--- src/rtl/vga_console_writer.sv ---
// vga_console_writer: text-console front end for the VGA character display.
// Accepts one byte at a time over valid/ready, keeps a cursor, and drives the
// character-memory write port for characters, backspace, line/row wrap with
// clear-on-entry, and form-feed full-screen clear.
module vga_console_writer #(
  parameter int COLS           = 80,
  parameter int ROWS           = 30,
  parameter int CLEAR_ON_RESET = 1
) (
  input  logic        clk,
  input  logic        rst,
  input  logic        in_valid,
  input  logic [7:0]  in_data,
  output logic        in_ready,
  output logic        char_we,
  output logic [11:0] char_addr,
  output logic [31:0] char_value,
  output logic [4:0]  cursor_row,
  output logic [6:0]  cursor_col,
  output logic        busy
);

  localparam logic [6:0] LAST_COL = 7'(COLS - 1);
  localparam logic [4:0] LAST_ROW = 5'(ROWS - 1);
  localparam logic [7:0] NCOLS    = 8'(COLS);

  localparam logic [7:0] CH_BS  = 8'h08;
  localparam logic [7:0] CH_LF  = 8'h0A;
  localparam logic [7:0] CH_FF  = 8'h0C;
  localparam logic [7:0] CH_CR  = 8'h0D;
  localparam logic [6:0] BLANK  = 7'h20;

  typedef enum logic [1:0] {IDLE, PROC, CLRROW, CLRALL} state_t;

  state_t      state_reg;
  logic [4:0]  row_reg;       // committed cursor, visible while idle
  logic [6:0]  col_reg;
  logic [4:0]  pend_row_reg;  // cursor to commit when returning to IDLE
  logic [6:0]  pend_col_reg;
  logic        adv_reg;       // printable at last column: row clear follows
  logic [4:0]  clr_row_reg;   // clear walker position
  logic [7:0]  clr_col_reg;   // next column to clear; reaches COLS when a row is done
  logic        we_reg;
  logic [11:0] addr_reg;
  logic [6:0]  ascii_reg;

  logic [4:0]  adv_row;
  logic        is_print;

  // Row that a line advance lands on, and printable-range decode of the input.
  assign adv_row  = (row_reg == LAST_ROW) ? 5'd0 : row_reg + 5'd1;
  assign is_print = (in_data >= 8'h20) && (in_data <= 8'h7E);

  assign in_ready   = (state_reg == IDLE);
  assign busy       = (state_reg != IDLE);
  assign char_we    = we_reg;
  assign char_addr  = addr_reg;
  assign char_value = {25'h0, ascii_reg};
  assign cursor_row = row_reg;
  assign cursor_col = col_reg;

  // Control FSM; the write port is registered so each cycle shows the write for that cycle.
  always_ff @(posedge clk) begin
    if (!rst) begin
      state_reg    <= (CLEAR_ON_RESET != 0) ? CLRALL : IDLE;
      row_reg      <= 5'd0;
      col_reg      <= 7'd0;
      pend_row_reg <= 5'd0;
      pend_col_reg <= 7'd0;
      adv_reg      <= 1'b0;
      clr_row_reg  <= 5'd0;
      clr_col_reg  <= 8'd0;
      we_reg       <= 1'b0;
      addr_reg     <= 12'd0;
      ascii_reg    <= 7'd0;
    end else begin
      we_reg <= 1'b0;
      case (state_reg)
        IDLE: begin
          if (in_valid) begin
            // Decode at acceptance so the resulting write appears in the very next cycle.
            state_reg    <= PROC;
            adv_reg      <= 1'b0;
            pend_row_reg <= row_reg;
            pend_col_reg <= col_reg;
            if (is_print) begin
              we_reg    <= 1'b1;
              addr_reg  <= {row_reg, col_reg};
              ascii_reg <= in_data[6:0];
              if (col_reg != LAST_COL) begin
                pend_col_reg <= col_reg + 7'd1;
              end else begin
                pend_col_reg <= 7'd0;
                pend_row_reg <= adv_row;
                adv_reg      <= 1'b1;
              end
            end else if (in_data == CH_LF) begin
              // Line feed skips PROC and starts clearing the new row immediately.
              state_reg    <= CLRROW;
              pend_col_reg <= 7'd0;
              pend_row_reg <= adv_row;
              we_reg       <= 1'b1;
              addr_reg     <= {adv_row, 7'd0};
              ascii_reg    <= BLANK;
              clr_col_reg  <= 8'd1;
            end else if (in_data == CH_CR) begin
              pend_col_reg <= 7'd0;
            end else if (in_data == CH_BS) begin
              if (col_reg != 7'd0) begin
                we_reg       <= 1'b1;
                addr_reg     <= {row_reg, col_reg - 7'd1};
                ascii_reg    <= BLANK;
                pend_col_reg <= col_reg - 7'd1;
              end
            end else if (in_data == CH_FF) begin
              state_reg   <= CLRALL;
              we_reg      <= 1'b1;
              addr_reg    <= 12'd0;
              ascii_reg   <= BLANK;
              clr_row_reg <= 5'd0;
              clr_col_reg <= 8'd1;
            end
          end
        end

        PROC: begin
          if (adv_reg) begin
            state_reg   <= CLRROW;
            we_reg      <= 1'b1;
            addr_reg    <= {pend_row_reg, 7'd0};
            ascii_reg   <= BLANK;
            clr_col_reg <= 8'd1;
          end else begin
            state_reg <= IDLE;
            row_reg   <= pend_row_reg;
            col_reg   <= pend_col_reg;
          end
        end

        CLRROW: begin
          if (clr_col_reg < NCOLS) begin
            we_reg      <= 1'b1;
            addr_reg    <= {pend_row_reg, clr_col_reg[6:0]};
            ascii_reg   <= BLANK;
            clr_col_reg <= clr_col_reg + 8'd1;
          end else begin
            state_reg <= IDLE;
            row_reg   <= pend_row_reg;
            col_reg   <= pend_col_reg;
          end
        end

        CLRALL: begin
          // Row-major walk; columns beyond COLS-1 are never touched.
          if (clr_col_reg < NCOLS) begin
            we_reg      <= 1'b1;
            addr_reg    <= {clr_row_reg, clr_col_reg[6:0]};
            ascii_reg   <= BLANK;
            clr_col_reg <= clr_col_reg + 8'd1;
          end else if (clr_row_reg != LAST_ROW) begin
            we_reg      <= 1'b1;
            addr_reg    <= {clr_row_reg + 5'd1, 7'd0};
            ascii_reg   <= BLANK;
            clr_row_reg <= clr_row_reg + 5'd1;
            clr_col_reg <= 8'd1;
          end else begin
            state_reg <= IDLE;
            row_reg   <= 5'd0;
            col_reg   <= 7'd0;
          end
        end

        default: state_reg <= IDLE;
      endcase
    end
  end

endmodule
--- config.mk ---
export PLATFORM = ihp-sg13g2
export DESIGN_NAME = vga_console_writer
export DESIGN_NICKNAME = d
export VERILOG_FILES = /design/src/rtl/vga_console_writer.sv
export SDC_FILE = /design/constraint.sdc
export NUM_CORES = 1
export LEC_CHECK = 0
export ABC_AREA = 1
export BUFFER_PORTS_ARGS = -buffer_cell sg13g2_buf_4
export CORE_AREA = 20 20 158 161
export CTS_BUF_LIST = sg13g2_buf_4 sg13g2_buf_8 sg13g2_buf_16
export DETAILED_ROUTE_END_ITERATION = 10
export DIE_AREA = 0 0 178 181
export MAX_ROUTING_LAYER = Metal4
export PLACE_DENSITY_LB_ADDON = 0.25
export REMOVE_ABC_BUFFERS = 1
export SLEW_MARGIN = 20
export SYNTH_ARGS = -nofsm -noshare
export SYNTH_HDL_FRONTEND = slang
export SYNTH_SLANG_ARGS = --single-unit
--- constraint.sdc ---
create_clock -name clk -period 3.45 [get_ports clk]
set_input_delay 0.1725 -clock clk [delete_from_list [all_inputs] [get_ports clk]]
set_output_delay 0.1725 -clock clk [all_outputs]
set_load 0.01 [all_outputs]
==> metrics.md, run 1 <==
| Metric | Value |
|---|---|
| Outcome | `finished, violations left` |
| Violated checks | `fanout limit` |
| Peak fanout along the critical path | `7` |
| Final setup skew | `just over 0.003 ns` |
| Slew Viols, Final | `0` |
| DRC errors left | `0` |
| Count of boundary I/O pins | `70` |
| Root Buffer | `buf_4` |
| Num tapcells | `0` |
| Static leakage | `roughly 650 nW` |
| Final global-route overflow total | `0` |
| Syn Std Cell Area | `between 7000 and 8000 um^2` |
| Internal power of the cells | `approximately 1.7 mW` |
| Max capacitance violation total | `0` |
| Max-fanout violation count | `1` |
| Class of the most critical setup path | `register to register` |
| Cell accounting for the most synthesized area | `dfrbpq_1` |
| # setup viols final | `0` |
| Clock-pin slew of the registers on the worst-case setup and hold paths | `around 0.030 ns` |
| Initial antenna violation count | `0` |
| Multi-input combinational cell area | `3600 um^2` |
| IO Port Bufs | `44` |
| Die footprint | `between 30000 and 40000 um^2` |
| DIE WIDTH | `178 um` |
| Final net count | `726` |
| Worst path required time | `between 3 and 4 ns` |
| Total clock sinks | `60` |
| Height of the die | `~180 um` |
| Total power per unit cell area | `217 nW/um^2` |
| Share of the synthesized area in the top cell type | `0.405` |
| Layout overhead on the synthesized area | `25.8%` |
| Antenna Nets Post-Route | `0` |
| Arrival time of data at the critical path endpoint | `approximately 2.3 ns` |
| Fraction of layout instances using a drive strength above 1 | `0.141` |
| Number of resized instances in the post-cts repair step | `0` |
| Startpoint of the lowest-slack hold path | `in_data[5]` |
| Post-CTS setup-driven buffer insertion count | `0` |
| Row Count | `36` |
| Total length of routed wires | `~16000 um` |
| Portion of the clock cycle consumed by the worst path in the final layout | `0.572` |
| Critical Path Source Type | `register` |
| Area of the placeable core | `18700 um^2` |
| Average detailed-routed wire length per instance | `around 22 um` |
| Maximum level of the CTS H-tree | `4` |
| Switching portion of total power | `0.155` |
| Global-route total usage across every layer | `0.0933` |
| Synth warn | `1` |
| Startpoint of the lowest-slack register-to-register path | `state_reg[1]` |
| Final Hold Violating Endpoints | `0` |
| TritonCTS clock tree | `built` |
| Placed wire-length estimate after detailed placement | `around 13000 um` |
| Final-layout worst hold slack | `between 0.04 and 0.05 ns` |
| Setup TNS | `0 ns` |
| Largest register FFs | `12` |
| Cells after synthesis | `about 580` |
| Filler cells | `approximately 1200` |
| Post-DR vias/cell | `between 5 and 6` |
| First-pass GRT wire length | `roughly 25000 um` |
| Number of unique standard cell types used by synthesis | `26` |
| Largest net degree at the start of global routing | `17` |
| Syn Area/Cell | `between 10 and 15 um^2` |
| Relative slew slack | `0.869` |
| Peak Freq | `~0.51 GHz` |
| Routed via count | `3855` |
| 1st-iter DRT viols | `228` |
| Transition time at the pin with the least slew margin | `approximately 0.33 ns` |
| Buffer depth of the longest clock path | `2` |
| Final critical delay including setup and external delays | `between 1.5 and 2 ns` |
| Post-synthesis sequential element count | `60` |
| Proportion of synthesized chip area in sequential cells | `0.405` |
| Source of the critical timing path | `state_reg[1]` |
| Vias in the first global route | `3908` |
| Peak VDD IR | `roughly 7.5 mV` |
| Count of hold-fix buffers inserted at cts | `6` |
| Flop pwr share | `0.476` |
| TritonCTS Buffers | `17` |
| Detailed-router iteration count before antenna repair | `4` |
| Switching power of the nets | `307 uW` |
| Clock Power Share | `0.493` |
| Global placer's final weighted congestion | `between 0.6 and 0.7` |
| Starting density of the core | `0.387` |
| Register area | `2940 um^2` |
| Biggest area contributors in the synthesized netlist | `dfrbpq_1, nand2_1, nor2_1` |
| Nature of the critical path endpoint | `register` |
| Gate power share | `0.031` |
| Source-to-sink clock delay at the later pin of the worst-skew pair | `approximately 0.46 ns` |
| Path type of the worst min-delay path | `primary input to register` |
| Inserted Diodes | `0` |
| RSZ-0062 raised after global routing | `false` |
-- layout by cell type (no fill, tap or decap), types with 8 or more instances in the layout --
cell type,synthesis,final
buf_16,0,16
tielo,1,25
nor2b_1,8,8
nor2_1,109,109
buf_1,39,30
nor2_2,24,24
nand2_2,13,13
buf_4,4,45
nand3_1,14,14
tiehi,1,60
inv_1,45,49
o21ai_1,29,29
nand2_1,117,117
xnor2_1,11,11
a21oi_1,50,50
nor3_1,34,34
dfrbpq_1,60,60
-- path summary, 6_finish.rpt --
kind | endpoint | slack, ns | depth (start not counted)
worst max register to register | char_addr[3] | 1.48 | 15
worst min-delay path | ascii_reg[5] | 0.05 | 5
worst max-delay path | char_addr[3] | 1.48 | 15
worst min register to register | clr_col_reg[0] | 0.31 | 2
-- power by group through the flow --
stage	clock (mW)	combinational, mW	sequential (mW)
floorplan	0	0.0293	0.954
global placement	0	0.0537	0.954
detailed placement	0	0.0542	0.954
CTS	0.993	0.0586	0.944
global route	1.03	0.0690	0.944
finish	0.977	0.0606	0.944
-- area by class of cell --
cell class	instances	share of cell area
Timing Repair Buffer	80	0.105
Multi-Input combinational cell	425	0.395
Clock inverter	4	0.00239
Sequential cell	60	0.322
Tie cell	85	0.0676
Clock buffer	17	0.0811
Inverter	46	0.0276
-- cell families after synthesis --
family | count (synthesis) | synth area share
and+or+nand+nor | 333 | 0.373
buffers and inverters | 96 | 0.0965
AOI/OAI and AO/OA | 81 | 0.102
DFF | 60 | 0.405
xor gates and xnor gates | 11 | 0.0220
other | 2 | 0.00200
-- through the flow --
step	cell area [um^2]	instances	utilization	power [mW]	setup slack, ns
after global routing	9130	717	0.487	2.04	1.28
after floorplan	7410	616	-	0.984	1.72
after detailed placement	8270	690	0.441	1.01	1.40
after CTS	9130	717	0.487	2.00	1.47
after global placement	8270	690	0.441	1.01	1.52
final	9130	717	0.487	1.98	1.48
-- synth_stat cells, drive strengths merged --
library cell,number
inv,46
nor2b,8
nand3b,1
nand2,130
dfrbpq,60
nor3,36
buf,50
o21ai,29
and2,2
xnor2,11
or2,1
tielo,1
a21oi,50
a22oi,2
tiehi,1
nand3,14
nand4,4
nor2,133
nand2b,4
-- metal layers --
layer	GRT usage	routed length, um	vias up
Metal1	-	-	2042
Metal2	0.163	7940	1723
Metal3	0.112	7240	90
Metal4	0	521	0
Metal5	-	0	-
-- worst max-delay path, stage by stage, from the launching register on --
cell and delay [ns]:
dfrbpq_1 0.24, nor2_1 0.11, buf_1 0.15, nand2_1 0.07, o21ai_1 0.05, nor2_1 0.07, nand2_1 0.05, nor2_1 0.12
nand2_2 0.10, nor2_2 0.12, buf_1 0.17, buf_1 0.20, buf_1 0.21, nand2_1 0.10, nand2_2 0.04, nor2_2 0.03
Note: power is estimated with default switching activity, not from simulation.
==> inputs of run 2 (changes only) <==
- clock period: 3.45 -> 1.64 ns (I/O delays scaled with it)
==> run 2 against run 1 <==
Against the previous run:
- the flow still finishes with violations (fanout limit)
- setup slack got worse by 1.3 ns
- combinational power rose by 120%
- maximum frequency rose by 31%
- critical path depth fell by 2
- highest routed layer unchanged
- clock skew rose by 0.0034 ns
- sequential cell count did not move
==> metrics.md, run 2 (synthesis results as in run 1) <==
| Metric | Value |
|---|---|
| Outcome | `finished, violations left (unchanged)` |
| Violated checks | `fanout limit (unchanged)` |
| Routed via count | `3868 (was 3855)` |
| Peak Freq | `0.665 GHz (was 0.507 GHz)` |
| Antenna Nets Post-Route | `0 (unchanged)` |
| Commonest non-fill, non-tap cells in the layout | `nand2_1, nor2_1, dfrbpq_1, tiehi, a21oi_1 (unchanged)` |
| Inserted Diodes | `0 (unchanged)` |
| Class of the most critical setup path | `register to register (unchanged)` |
| Critical Path Source Type | `register (unchanged)` |
| Peak VDD IR | `9.16 mV (was 7.49 mV)` |
| Clock-pin slew of the registers on the worst-case setup and hold paths | `0.03 ns (about the same)` |
| Initial antenna violation count | `0 (unchanged)` |
| Max-fanout violation count | `1 (unchanged)` |
| DRC errors left | `0 (unchanged)` |
| Placement-stage cell area | `8330 um^2 (was 8270 um^2)` |
| Final instance area | `9270 um^2 (was 9130 um^2)` |
| RSZ-0062 raised after global routing | `false (unchanged)` |
| Num tapcells | `0 (unchanged)` |
| Starting density of the core | `0.387 (unchanged)` |
| Peak fanout along the critical path | `8 (was 7)` |
| Total length of routed wires | `15900 um (was 15700 um)` |
| Count of placed standard cells in the final layout, fillers left out | `729 (was 717)` |
| Source of the critical timing path | `clr_col_reg[4] (was state_reg[1])` |
| Portion of the clock cycle consumed by the worst path in the final layout | `0.917 (was 0.572)` |
| Nature of the critical path endpoint | `register (unchanged)` |
| Buffer depth of the longest clock path | `2 (unchanged)` |
| Row Count | `36 (unchanged)` |
| Final setup skew | `0.00641 ns (was 0.00303 ns)` |
| Detailed-router iteration count before antenna repair | `4 (unchanged)` |
| Final critical delay including setup and external delays | `1.50 ns (was 1.97 ns)` |
| TritonCTS Buffers | `17 (unchanged)` |
| Startpoint of the lowest-slack hold path | `in_data[7] (was in_data[5])` |
| Average detailed-routed wire length per instance | `21.8 um (was 21.9 um)` |
| Root Buffer | `buf_4 (unchanged)` |
| Layout overhead on the synthesized area | `27.7% (was 25.8%)` |
| Worst path required time | `1.96 ns (was 3.79 ns)` |
| Global placer's final weighted congestion | `0.621 (was 0.603)` |
| Maximum level of the CTS H-tree | `4 (unchanged)` |
| Final-layout worst hold slack | `0.178 ns (was 0.0456 ns)` |
| Count of boundary I/O pins | `70 (unchanged)` |
| Path type of the worst min-delay path | `primary input to register (unchanged)` |
| DIE WIDTH | `178 um (unchanged)` |
| Total clock sinks | `60 (unchanged)` |
| Final net count | `738 (was 726)` |
| Total power per unit cell area | `451 nW/um^2 (was 217 nW/um^2)` |
| 1st-iter DRT viols | `152 (was 228)` |
| TritonCTS clock tree | `built (unchanged)` |
| Slew Viols, Final | `0 (unchanged)` |
| Fraction of layout instances using a drive strength above 1 | `0.151 (was 0.141)` |
| Vias in the first global route | `3894 (was 3908)` |
| Area of the placeable core | `18700 um^2 (unchanged)` |
| Placed wire-length estimate after detailed placement | `12900 um (was 12600 um)` |
| Transition time at the pin with the least slew margin | `0.327 ns (was 0.329 ns)` |
| Relative slew slack | `0.870 (was 0.869)` |
| Setup TNS | `0 ns (unchanged)` |
| First-pass GRT wire length | `24700 um (was 24800 um)` |
| Arrival time of data at the critical path endpoint | `1.83 ns (was 2.32 ns)` |
| IO Port Bufs | `44 (unchanged)` |
| Final Hold Violating Endpoints | `0 (unchanged)` |
| Height of the die | `181 um (unchanged)` |
| Source-to-sink clock delay at the later pin of the worst-skew pair | `0.46 ns (about the same)` |
| Largest register FFs | `12 (unchanged)` |
| Max capacitance violation total | `0 (unchanged)` |
| Post-DR vias/cell | `5.31 (was 5.38)` |
| Largest net degree at the start of global routing | `17 (unchanged)` |
| Final global-route overflow total | `0 (unchanged)` |
| Startpoint of the lowest-slack register-to-register path | `clr_col_reg[4] (was state_reg[1])` |
| Post-placement cell count | `698 (was 690)` |
| Static leakage | `639 nW (was 647 nW)` |
| Die footprint | `32200 um^2 (unchanged)` |
| # setup viols final | `0 (unchanged)` |
| Commonest non-fill, non-tap cell in the layout | `nand2_1 (unchanged)` |
| Global-route total usage across every layer | `0.0931 (was 0.0933)` |
run 2: changes by cell type in the layout (fill, tap and decap cells not counted), sizes merged:
cell         previous run  this run
dlygate4sd3             6         9
buf                    91       100
run 2: cell type report:
cell class / count / area [um^2]
timing repair buffer: 92 / 1080
multi-input combinational: 425 / 3620
tie: 85 / 617
clock buffer: 17 / 740
inverter: 46 / 254
sequential: 60 / 2940
fill: 1154 / 9480
clock inverter: 4 / 21.8
run 2: what timing repair did:
item | 4_1_cts | 5_1_grt
endpoints found under the setup margin | 0 | 26
setup buffers | 0 | 1
hold buffers | 9 | 0
hold endpoints to repair | 15 | 0
resized for setup | 0 | 6
run 2: worst max-delay path, stage by stage, from the launching register on:
cell and delay [ns]:
dfrbpq_1 0.21, nor2_1 0.10, nor2_1 0.06, nor2_2 0.12, nor2_1 0.06, nor2_1 0.06
nand2_1 0.06, nor2_1 0.13, nand2_2 0.10, nor2_2 0.08, buf_2 0.14, buf_1 0.14
nor2_1 0.05, nor3_1 0.08
run 2: routing by layer:
| metal | wire [um] | GRT usage |
|---|---|---|
| Metal5 | 0 | - |
| Metal4 | 481 | 0 |
| Metal3 | 7460 | 0.114 |
| Metal2 | 7940 | 0.160 |
run 2: final timing paths:
path / slack, ns / endpoint / cells past startpoint
hold reg to reg: 0.30 / clr_col_reg[0] / 2
setup reg to reg: 0.14 / ascii_reg[4] / 13
setup / recovery: 0.14 / ascii_reg[4] / 13
hold / removal: 0.18 / ascii_reg[6] / 8
run 2: metrics by stage:
step           power, mW   util  worst slack (ns)
2_1_floorplan       2.07      -           0.00298
3_3_place_gp        2.12  0.444            0.0660
3_5_place_dp        2.12  0.444            0.0436
4_1_cts             4.20  0.493            0.0235
5_1_grt             4.30  0.494           0.00895
6_report            4.17  0.494             0.136
run 2: where the power goes:
part / internal (mW) / switching (mW)
logic: 0.0474 / 0.0875
registers: 1.98 / 0.00492
clock network: 1.49 / 0.558
total: 3.52 / 0.651
==> inputs of run 3 (changes only) <==
- CORE_AREA: 20 20 158 161 -> 20 20 156 159
- DIE_AREA: 0 0 178 181 -> 0 0 176 179
- SKIP_CTS_REPAIR_TIMING: unset -> 1
==> run 3 against run 2 <==
Against the previous run:
- the flow still finishes with violations (fanout limit)
- routed wire length decreased by 1.3%
- critical path depth grew 1
- first-iteration DRC count rose by 20%
- non-clock buffer count is 4 higher
- hold slack got worse by 0.16 ns
- sequential cell count unchanged
- largest cell class unchanged
- largest power group unchanged
- highest routed layer unchanged
==> metrics.md, run 3 (synthesis results as in run 1) <==
| Metric | Value |
|---|---|
| Gate power share | `0.031 (was 0.032)` |
| Register area | `2940 um^2 (unchanged)` |
| Class of the most critical setup path | `register to register (unchanged)` |
| Cell with the largest stage delay on the worst path | `dfrbpq_1 (unchanged)` |
| Area of the placeable core | `18500 um^2 (was 18700 um^2)` |
| Post-DR vias/cell | `5.38 (was 5.31)` |
| Worst slack after detailed placement | `0.0667 ns (was 0.0436 ns)` |
| Global-route total usage across every layer | `0.0969 (was 0.0931)` |
| Total length of routed wires | `15700 um (was 15900 um)` |
| Die footprint | `31500 um^2 (was 32200 um^2)` |
| Final setup skew | `0.0103 ns (was 0.00641 ns)` |
| TritonCTS Buffers | `17 (unchanged)` |
| Path type of the worst min-delay path | `primary input to register (unchanged)` |
| Peak VDD IR | `6.35 mV (was 9.16 mV)` |
| Multi-input combinational cell area | `3610 um^2 (was 3620 um^2)` |
| Cell depth of the worst min-delay path | `5 (was 8)` |
| Filler cells | `1124 (was 1154)` |
| Initial antenna violation count | `0 (unchanged)` |
| Antenna Nets Post-Route | `0 (unchanged)` |
| Final global-route overflow total | `0 (unchanged)` |
| Outcome | `finished, violations left (unchanged)` |
| Routed via count | `3947 (was 3868)` |
| Fraction of layout instances using a drive strength above 1 | `0.153 (was 0.151)` |
| Clock Power Share | `0.494 (was 0.492)` |
| Num tapcells | `0 (unchanged)` |
| Placed wire-length estimate after detailed placement | `12700 um (was 12900 um)` |
| Largest register FFs | `12 (unchanged)` |
| TritonCTS clock tree | `built (unchanged)` |
| Layout overhead on the synthesized area | `28.6% (was 27.7%)` |
| Total clock sinks | `60 (unchanged)` |
| Layout Utilization | `0.505 (was 0.494)` |
| Clock-pin slew of the registers on the worst-case setup and hold paths | `0.04 ns (was 0.03 ns)` |
| Flop pwr share | `0.475 (was 0.476)` |
| Peak fanout along the critical path | `8 (unchanged)` |
| Critical Path Source Type | `register (unchanged)` |
| Critical path's largest stage delay | `0.20 ns (was 0.21 ns)` |
| Setup TNS | `0 ns (unchanged)` |
| Slew Viols, Final | `0 (unchanged)` |
| Relative slew slack | `0.868 (was 0.870)` |
| # setup viols final | `0 (unchanged)` |
| Buffer depth of the longest clock path | `2 (unchanged)` |
| Row Count | `36 (unchanged)` |
| Arrival time of data at the critical path endpoint | `1.82 ns (was 1.83 ns)` |
| Starting density of the core | `0.393 (was 0.387)` |
| Vias in the first global route | `3939 (was 3894)` |
| Total power per unit cell area | `448 nW/um^2 (was 451 nW/um^2)` |
| IO Port Bufs | `44 (unchanged)` |
| Nature of the critical path endpoint | `register (unchanged)` |
| Largest net degree at the start of global routing | `17 (unchanged)` |
| Root Buffer | `buf_4 (unchanged)` |
| Switching portion of total power | `0.157 (was 0.156)` |
| Portion of the clock cycle consumed by the worst path in the final layout | `0.904 (was 0.917)` |
| Worst path required time | `1.98 ns (was 1.96 ns)` |
| Global placer's final weighted congestion | `0.611 (was 0.621)` |
| Violated checks | `fanout limit (unchanged)` |
| Critical Path, Cell by Cell | `nor2_1 -> nor2_1 -> nor2_2 -> nor2_1 -> nor2_1 -> nand2_1 -> nor2_2 -> nand2_2 -> nor2_2 -> buf_8 -> buf_2 -> nand2_1 -> nand2_2 -> nor2_2 (was nor2_1 -> nor2_1 -> nor2_2 -> nor2_1 -> nor2_1 -> nand2_1 -> nor2_1 -> nand2_2 -> nor2_2 -> buf_2 -> buf_1 -> nor2_1 -> nor3_1)` |
| Post-placement cell count | `702 (was 698)` |
| Height of the die | `179 um (was 181 um)` |
| Max capacitance violation total | `0 (unchanged)` |
| Transition time at the pin with the least slew margin | `0.330 ns (was 0.327 ns)` |
| Commonest non-fill, non-tap cell in the layout | `nand2_1 (unchanged)` |
| Final Hold Violating Endpoints | `0 (unchanged)` |
| Commonest non-fill, non-tap cells in the layout | `nand2_1, nor2_1, dfrbpq_1, tiehi, a21oi_1 (unchanged)` |
| Source-to-sink clock delay at the later pin of the worst-skew pair | `0.46 ns (about the same)` |
| 1st-iter DRT viols | `182 (was 152)` |
| Inserted Diodes | `0 (unchanged)` |
| Maximum level of the CTS H-tree | `4 (unchanged)` |
| Count of boundary I/O pins | `70 (unchanged)` |
| DRC errors left | `0 (unchanged)` |
| Peak Freq | `0.674 GHz (was 0.665 GHz)` |
| First-pass GRT wire length | `24700 um (about the same)` |
| Static leakage | `621 nW (was 639 nW)` |
| RSZ-0062 raised after global routing | `false (unchanged)` |
| Detailed-router iteration count before antenna repair | `5 (was 4)` |
| Worst r2r path cells | `14 (was 13)` |
| Final net count | `742 (was 738)` |
| Setup slack of the critical path after layout | `0.157 ns (was 0.136 ns)` |
| Final-layout worst hold slack | `0.0214 ns (was 0.178 ns)` |
| Count of placed standard cells in the final layout, fillers left out | `733 (was 729)` |
| Switching power of the nets | `658 uW (was 651 uW)` |
| Average detailed-routed wire length per instance | `21.4 um (was 21.8 um)` |
| Max-fanout violation count | `1 (unchanged)` |
| Internal power of the cells | `3.52 mW (about the same)` |
| Final critical delay including setup and external delays | `1.48 ns (was 1.50 ns)` |
| DIE WIDTH | `176 um (was 178 um)` |
run 3: worst paths after layout:
kind | startpoint | end | slack, ns
max | clr_col_reg[5] | char_addr[0] | 0.16
min | in_data[0] | ascii_reg[0] | 0.02
max reg2reg | clr_col_reg[5] | char_addr[0] | 0.16
min reg2reg | clr_col_reg[0] | clr_col_reg[0] | 0.31
run 3: metal layers:
layer | global-route usage | wire (um) | part of all wire
Metal4 | 0.00103 | 467 | 0.030
Metal5 | - | 0 | 0
Metal2 | 0.179 | 8380 | 0.53
Metal3 | 0.108 | 6820 | 0.44
run 3: area by class of cell:
class / count / share of cell area
Tie cell: 85 / 0.0661
Inverter: 46 / 0.0270
Clock inverter: 4 / 0.00233
Sequential cell: 60 / 0.315
Multi-Input combinational cell: 425 / 0.387
Timing Repair Buffer: 96 / 0.123
Clock buffer: 17 / 0.0794
run 3: power by group through the flow:
stage	registers, mW	clock network [mW]	logic [mW]
4_1_cts	1.99	2.11	0.115
2_1_floorplan	2.01	0	0.0615
3_5_place_dp	2.01	0	0.115
5_1_grt	1.99	2.17	0.149
3_3_place_gp	2.01	0	0.114
6_report	1.99	2.06	0.132
run 3: per-stage QoR:
stage / total power, mW / area, um^2
5_1_grt: 4.31 / 9330
6_report: 4.18 / 9330
2_1_floorplan: 2.07 / 7410
3_3_place_gp: 2.12 / 8390
4_1_cts: 4.21 / 9150
3_5_place_dp: 2.12 / 8390
run 3: worst max-delay path, delay by kind of cell, from the launching register on:
| family | cells | cell delay, ns |
|---|---|---|
| buffers and inverters | 2 | 0.24 |
| AND/OR/NAND/NOR | 12 | 0.93 |
| flip-flops | 1 | 0.20 |
